**config.mk**
```make
export PLATFORM = ihp-sg13g2
export DESIGN_NAME = fetch_sequencer
export DESIGN_NICKNAME = d
export VERILOG_FILES = /design/src/rtl/cpu_pkg.sv /design/src/rtl/fetch_sequencer_ifid_reg.sv /design/src/rtl/fetch_sequencer.sv
export SDC_FILE = /design/constraint.sdc
export NUM_CORES = 1
export LEC_CHECK = 0
export ABC_AREA = 1
export BUFFER_PORTS_ARGS = -buffer_cell sg13g2_buf_2
export CELL_PAD_IN_SITES_DETAIL_PLACEMENT = 0
export CELL_PAD_IN_SITES_GLOBAL_PLACEMENT = 1
export CORE_ASPECT_RATIO = 0.5
export CORE_MARGIN = 20
export CORE_UTILIZATION = 39
export CTS_CLUSTER_DIAMETER = 150
export CTS_CLUSTER_SIZE = 5
export DETAILED_ROUTE_END_ITERATION = 8
export GPL_TIMING_DRIVEN = 0
export PLACE_DENSITY_LB_ADDON = 0.1
export SLEW_MARGIN = 5
export SYNTH_ARGS = -nofsm -noshare
export SYNTH_HDL_FRONTEND = slang
export SYNTH_SLANG_ARGS = --single-unit
```
**constraint.sdc**
```tcl
create_clock -name clk -period 2.15 [get_ports clk]
set_clock_uncertainty 0.15 [all_clocks]
set_input_delay 0.1075 -clock clk [delete_from_list [all_inputs] [get_ports clk]]
set_output_delay 0.1075 -clock clk [all_outputs]
set_load 0.03 [all_outputs]
```
**src/rtl/cpu_pkg.sv**
```systemverilog
// Shared definitions for the LEGv8 fetch path.
// Fetch FSM encoding, instruction width and memory-size defaults.
package cpu_pkg;

  typedef enum logic [1:0] {
    RUN,
    DRAIN,
    HALTED,
    FAULT
  } fetch_state_t;

  localparam int INSTR_W = 32;
  localparam int PC_INC = 4;
  localparam int IMEM_BYTES_DEF = 4096;
  localparam logic [10:0] HALT_OPCODE_DEF = 11'h7FF;

endpackage

```
**src/rtl/fetch_sequencer_ifid_reg.sv**
```systemverilog
// IF/ID pipeline register with hold and clear controls.
// Clear drops only the valid bit; the stale word and PC are kept.
module ifid_reg
  import cpu_pkg::*;
#(
  parameter int ADDR_W = 64
) (
  input  logic               clk,
  input  logic               reset,
  input  logic               hold,
  input  logic               clear,
  input  logic [INSTR_W-1:0] instr_d,
  input  logic [ADDR_W-1:0]  pc_d,
  output logic               valid,
  output logic [INSTR_W-1:0] instr,
  output logic [ADDR_W-1:0]  pc
);

  always_ff @(posedge clk) begin
    if (reset) begin
      valid <= 1'b0;
      instr <= '0;
      pc    <= '0;
    end else if (clear) begin
      valid <= 1'b0;
    end else if (!hold) begin
      valid <= 1'b1;
      instr <= instr_d;
      pc    <= pc_d;
    end
  end

endmodule

```
**src/rtl/fetch_sequencer.sv**
```systemverilog
// PC register, fetch FSM and IF/ID register for the LEGv8 core.
// FETCH_PERF_CNT_EN enables the saturating performance counters.
module fetch_sequencer
  import cpu_pkg::*;
#(
  parameter int          ADDR_W       = 64,
  parameter int          IMEM_BYTES   = IMEM_BYTES_DEF,
  parameter int          DRAIN_CYCLES = 4,
  parameter logic [10:0] HALT_OPCODE  = HALT_OPCODE_DEF
) (
  input  logic               clk,
  input  logic               reset,
  input  logic               stall,
  input  logic               pc_src,
  input  logic [ADDR_W-1:0]  branch_target,
  output logic [ADDR_W-1:0]  imem_addr,
  output logic               imem_rd,
  input  logic [INSTR_W-1:0] instr_in,
  output logic               ifid_valid,
  output logic [INSTR_W-1:0] ifid_instr,
  output logic [ADDR_W-1:0]  ifid_pc,
  output logic               flush,
  output logic               halted,
  output logic               fault,
  output logic [31:0]        perf_fetch,
  output logic [31:0]        perf_stall,
  output logic [31:0]        perf_flush
);

  localparam int CNT_W = $clog2(DRAIN_CYCLES) + 1;
  localparam logic [ADDR_W-1:0] LAST_PC =
    ADDR_W'(IMEM_BYTES - PC_INC);
  localparam logic [CNT_W-1:0] CNT_LAST =
    CNT_W'(DRAIN_CYCLES - 1);

  fetch_state_t      state, state_n;
  logic [ADDR_W-1:0] pc, pc_n;
  logic [CNT_W-1:0]  cnt, cnt_n;
  logic              flush_n;
  logic              hold, clear;
  logic              bad_target, is_halt, seq_end;

  assign bad_target = (branch_target[1:0] != 2'b00) ||
                      (branch_target > LAST_PC);
  assign is_halt = (instr_in[31:21] == HALT_OPCODE);
  // pc+4 past the last word, written overflow-free
  assign seq_end = (pc >= LAST_PC);

  assign imem_addr = pc;
  assign imem_rd   = (state == RUN) && !reset;
  assign halted    = (state == HALTED);
  assign fault     = (state == FAULT);

  always_ff @(posedge clk) begin
    if (reset) begin
      state <= RUN;
      pc    <= '0;
      cnt   <= '0;
      flush <= 1'b0;
    end else begin
      state <= state_n;
      pc    <= pc_n;
      cnt   <= cnt_n;
      flush <= flush_n;
    end
  end

  always_comb begin
    state_n = state;
    pc_n    = pc;
    cnt_n   = cnt;
    flush_n = 1'b0;
    hold    = 1'b1;
    clear   = 1'b0;
    unique case (state)
      RUN, DRAIN: begin
        if (pc_src) begin
          clear = 1'b1;
          if (bad_target) begin
            state_n = FAULT;
          end else begin
            state_n = RUN;
            pc_n    = branch_target;
            flush_n = 1'b1;
          end
        end else if (stall) begin
          hold = 1'b1;
        end else if (state == RUN) begin
          hold = 1'b0;
          if (is_halt) begin
            state_n = DRAIN;
            cnt_n   = '0;
          end else if (seq_end) begin
            state_n = FAULT;
            clear   = 1'b1;
          end else begin
            pc_n = pc + ADDR_W'(PC_INC);
          end
        end else begin
          clear = 1'b1;
          cnt_n = cnt + 1'b1;
          if (cnt == CNT_LAST) state_n = HALTED;
        end
      end
      HALTED, FAULT: begin
        hold = 1'b1;
      end
    endcase
  end

  ifid_reg #(
    .ADDR_W(ADDR_W)
  ) u_ifid (
    .clk    (clk),
    .reset  (reset),
    .hold   (hold),
    .clear  (clear),
    .instr_d(instr_in),
    .pc_d   (pc),
    .valid  (ifid_valid),
    .instr  (ifid_instr),
    .pc     (ifid_pc)
  );

`ifdef FETCH_PERF_CNT_EN
  logic        live, ev_fetch, ev_stall;
  logic [31:0] cnt_fetch, cnt_stall, cnt_flush;

  assign live     = (state == RUN) || (state == DRAIN);
  assign ev_fetch = !hold && !clear ||
                    (state == RUN && !pc_src && !stall);
  assign ev_stall = live && stall && !pc_src;

  always_ff @(posedge clk) begin
    if (reset) begin
      cnt_fetch <= '0;
      cnt_stall <= '0;
      cnt_flush <= '0;
    end else begin
      if (ev_fetch && cnt_fetch != '1) cnt_fetch <= cnt_fetch + 1'b1;
      if (ev_stall && cnt_stall != '1) cnt_stall <= cnt_stall + 1'b1;
      if (flush_n && cnt_flush != '1) cnt_flush <= cnt_flush + 1'b1;
    end
  end

  assign perf_fetch = cnt_fetch;
  assign perf_stall = cnt_stall;
  assign perf_flush = cnt_flush;
`else
  assign perf_fetch = '0;
  assign perf_stall = '0;
  assign perf_flush = '0;
`endif

endmodule

```
==> impl_metrics.sql <==
INSERT INTO impl_metrics (metric_group, metric, value, unit) VALUES
('global_route', 'globalRouteOverflowTotal', '0', ''),
('floorplan', 'floorplan.die_area', '59900', 'um^2'),
('clock_tree', 'clock-sinks', '167', ''),
('worst_setup_path', 'type_of_the_setup_path_with_the_least_slack', 'reg -> reg', ''),
('synth', 'synth_area', '16000', 'um^2'),
('finish', 'final_cell_count_no_fill', '1789', ''),
('finish', 'synthesis_to_finish_area_growth', '61.2', '%'),
('synth', 'synth-main-ff-cell', 'dfrbpq_1', ''),
('worst_setup_path', 'critical_path.max_fanout', '8', ''),
('worst_setup_path', 'critical-path-slowest-cell', 'dfrbpq_1', ''),
('clock_tree', 'clock_insertion_delay_at_the_later_pin_of_the_skew_report', '0.29', 'ns'),
('outcome', 'violated_checks', 'max-fanout violations', ''),
('power_and_ir_drop', 'power_density', '432', 'nW/um^2'),
('drt', 'drc', '0', ''),
('finish', 'nets', '1884', ''),
('sta', 'timing.final.crit_period', '2.06', 'ns'),
('floorplan', 'die_x', '327', 'um'),
('global_route', 'grtUsageTotal', '0.0936', ''),
('sta', 'clock.fmax', '0.486', 'GHz'),
('floorplan', 'start_util', '0.400', ''),
('finish', 'final_util', '0.645', ''),
('floorplan', 'die_h', '183', 'um'),
('global_route', 'antenna_found_initial', '0', ''),
('worst_setup_path', 'worst_setup_path_start_kind', 'register', ''),
('placement', 'numPortBuffers', '263', ''),
('placement', 'gp_congestion', '0.570', ''),
('power_and_ir_drop', 'p_leak', '1100', 'nW'),
('drt', 'wire_per_inst', '24.4', 'um'),
('placement', 'hpwlAfterDp', '34400', 'um'),
('clock_tree', 'total_number_of_h_tree_levels', '5', ''),
('sta', 'holdWs', '0.0358', 'ns'),
('power_and_ir_drop', 'p_seq_frac', '0.409', ''),
('global_route', 'global_route_wire_length_before_repair', '64100', 'um'),
('clock_tree', 'cts_tree', 'built', ''),
('worst_setup_path', 'cp-end-kind', 'register', ''),
('worst_hold_path', 'worst_hold_path_type', 'in -> reg', ''),
('worst_setup_path', 'required', '2.17', 'ns'),
('power_and_ir_drop', 'power.combinational.fraction', '0.183', ''),
('placement', 'placed_cells_incl_taps', '1640', ''),
('worst_setup_path', 'arrival', '2.07', 'ns'),
('finish', 'most-common-layout-cells', '270 x buf_2, 191 x buf_1, 167 x tiehi', ''),
('worst_setup_path', 'worst_path_largest_cell_delay', '0.23', 'ns'),
('power_and_ir_drop', 'switching_power', '2.28', 'mW'),
('drt', 'drt-initial-drc-count', '316', ''),
('clock_tree', 'clock_tree_root_driver_cell', 'buf_16', ''),
('global_route', 'largest_net_degree_at_the_start_of_global_routing', '17', ''),
('flow_run', 'maxCapViolCount', '0', ''),
('drt', 'drtAntennaViolNets', '0', ''),
('worst_setup_path', 'cell_repeated_most_along_the_worst_path', 'nand2_2', ''),
('clock_tree', 'numCtsBuffers', '49', ''),
('worst_setup_path', 'crit_buf_inv', '6', ''),
('synth', 'synth.yosys.warnings', '1', ''),
('drt', 'initial_drt_pass_iterations', '4', ''),
('synth', 'postSynthCellCount', '1058', ''),
('floorplan', 'boundaryPins', '361', ''),
('power_and_ir_drop', 'peak_supply_drop', '8.94', 'mV'),
('worst_setup_path', 'critical_path.cell_chain', 'inv_2 > nor3_2 > nand3_1 > nor3_2 > nand3_1 > nand2_2 > nand2_2 > nand2_2 > buf_1 > nand2_2 > buf_8 > buf_16 > buf_8 > buf_8 > nand3_1 > nand2_1 > nor2b_2', ''),
('sta', 'drv_fanout', '1', ''),
('global_route', 'via_count_of_the_first_global_routing_pass', '8758', ''),
('sta', 'report.final.setup_viol', '0', ''),
('outcome', 'status', 'finished, violations left', ''),
('sta', 'grt_setup_unrepaired', 'true', ''),
('worst_setup_path', 'cp_delay_by_family_top', 'simple AND/OR/NAND/NOR gates', ''),
('finish', 'layout.cells.most_common', 'buf_2', ''),
('drt', 'via_count', '8252', ''),
('sta', 'hold_violations', '0', ''),
('clock_tree', 'cts.reportedPaths.clkPinSlew', '0.02', 'ns'),
('power_and_ir_drop', 'clock_power_share', '0.408', ''),
('sta', 'tightest_slew', '0.302', 'ns'),
('finish', 'n_fill_cell', '2083', ''),
('synth', 'synthesis.area_per_instance', '15.1', 'um^2');
==> kinds of logic (layout without fill, tap and decap cells) <==
kind of cell | count (synthesis) | in the layout | share of synthesized area
simple gates | 581 | 581 | 0.329
buf+inv | 279 | 749 | 0.141
flops | 167 | 167 | 0.511
compound gates | 25 | 25 | 0.0145
xor+xnor | 4 | 4 | 0.00363
other cells | 2 | 263 | 0.000906
==> through the flow <==
stage	instance area [um^2]	worst slack (ns)	TNS (ns)	total power, mW
floorplan	17900	0.294	0	5.64
global placement	20300	0.000728	0	6.04
detailed placement	20700	-0.755	-56.60	6.11
CTS	24300	-0.0333	-0.0333	10.8
global route	25800	-0.139	-10.10	11.5
finish	25800	0.0936	0	11.2
==> tightest hold or removal path, stage by stage <==
cell      delay, ns
buf_2          0.05
nand2b_1       0.07
o21ai_1        0.04
nor2b_1        0.12
nor3_2         0.04
==> synthesized netlist by cell type, types with 10 or more instances <==
cell type / instances / area share
dfrbpq_1: 167 / 0.51
buf_1: 128 / 0.058
inv_1: 121 / 0.041
nand3_1: 120 / 0.068
nand2_1: 119 / 0.054
nor2b_1: 108 / 0.061
nand2b_1: 64 / 0.036
nor3_1: 51 / 0.029
nor2_1: 41 / 0.019
nand2b_2: 40 / 0.036
nor4_1: 18 / 0.012
buf_8: 12 / 0.018
o21ai_1: 12 / 0.0068
a21oi_1: 11 / 0.0062
nand4_1: 10 / 0.0068
==> routing by layer <==
layer   up-vias  wire [um]  GRT usage
Metal5        -          1          0
Metal4        2        712    0.00123
Metal3      112      16800      0.136
Metal2     3565      26100      0.250
Metal1     4573          -          -
==> path summary, 6_finish.rpt <==
| check | from | end | slack, ns | cells past startpoint |
|---|---|---|---|---|
| worst max-delay path | imem_addr[4] | u_ifid.instr[8] | 0.09 | 17 |
| worst min-delay path | branch_target[10] | imem_addr[10] | 0.04 | 5 |
| worst max register to register | imem_addr[4] | u_ifid.instr[8] | 0.09 | 17 |
| worst min register to register | imem_addr[18] | imem_addr[18] | 0.14 | 2 |
==> power groups by stage <==
stage          sequential (mW)  combinational, mW  clock [mW]
2_1_floorplan             4.76              0.874           0
3_3_place_gp              4.59               1.45           0
3_5_place_dp              4.59               1.51           0
4_1_cts                   4.57               1.68        4.59
5_1_grt                   4.59               2.20        4.73
6_report                  4.57               2.04        4.55
==> final cells by class <==
class	instances	area, um^2	share of cell area
Sequential cell	167	8190	0.317
Multi-Input combinational cell	610	5920	0.229
Timing Repair Buffer	416	5020	0.194
Clock buffer	49	2220	0.0861
Tie cell	263	1910	0.0739
Buffer	155	1830	0.0707
Inverter	122	689	0.0267
Clock inverter	7	38.1	0.00148
==> state kept, by name, summed over array words and instances (netlist names) <==
| signal | count |
|---|---|
| u_ifid.pc | 64 |
| cnt | 3 |
| imem_addr | 64 |
| flush | 1 |
| u_ifid.valid | 1 |
| state | 2 |
| u_ifid.instr | 32 |
==> repair_timing <==
action	CTS	global route
gates resized for setup	66	163
endpoints found under the setup margin	147	145
pin swaps	6	17
hold buffers	47	0
setup buffers	22	31
hold endpoints to repair	44	0
Note: power is estimated with default switching activity, not from simulation.
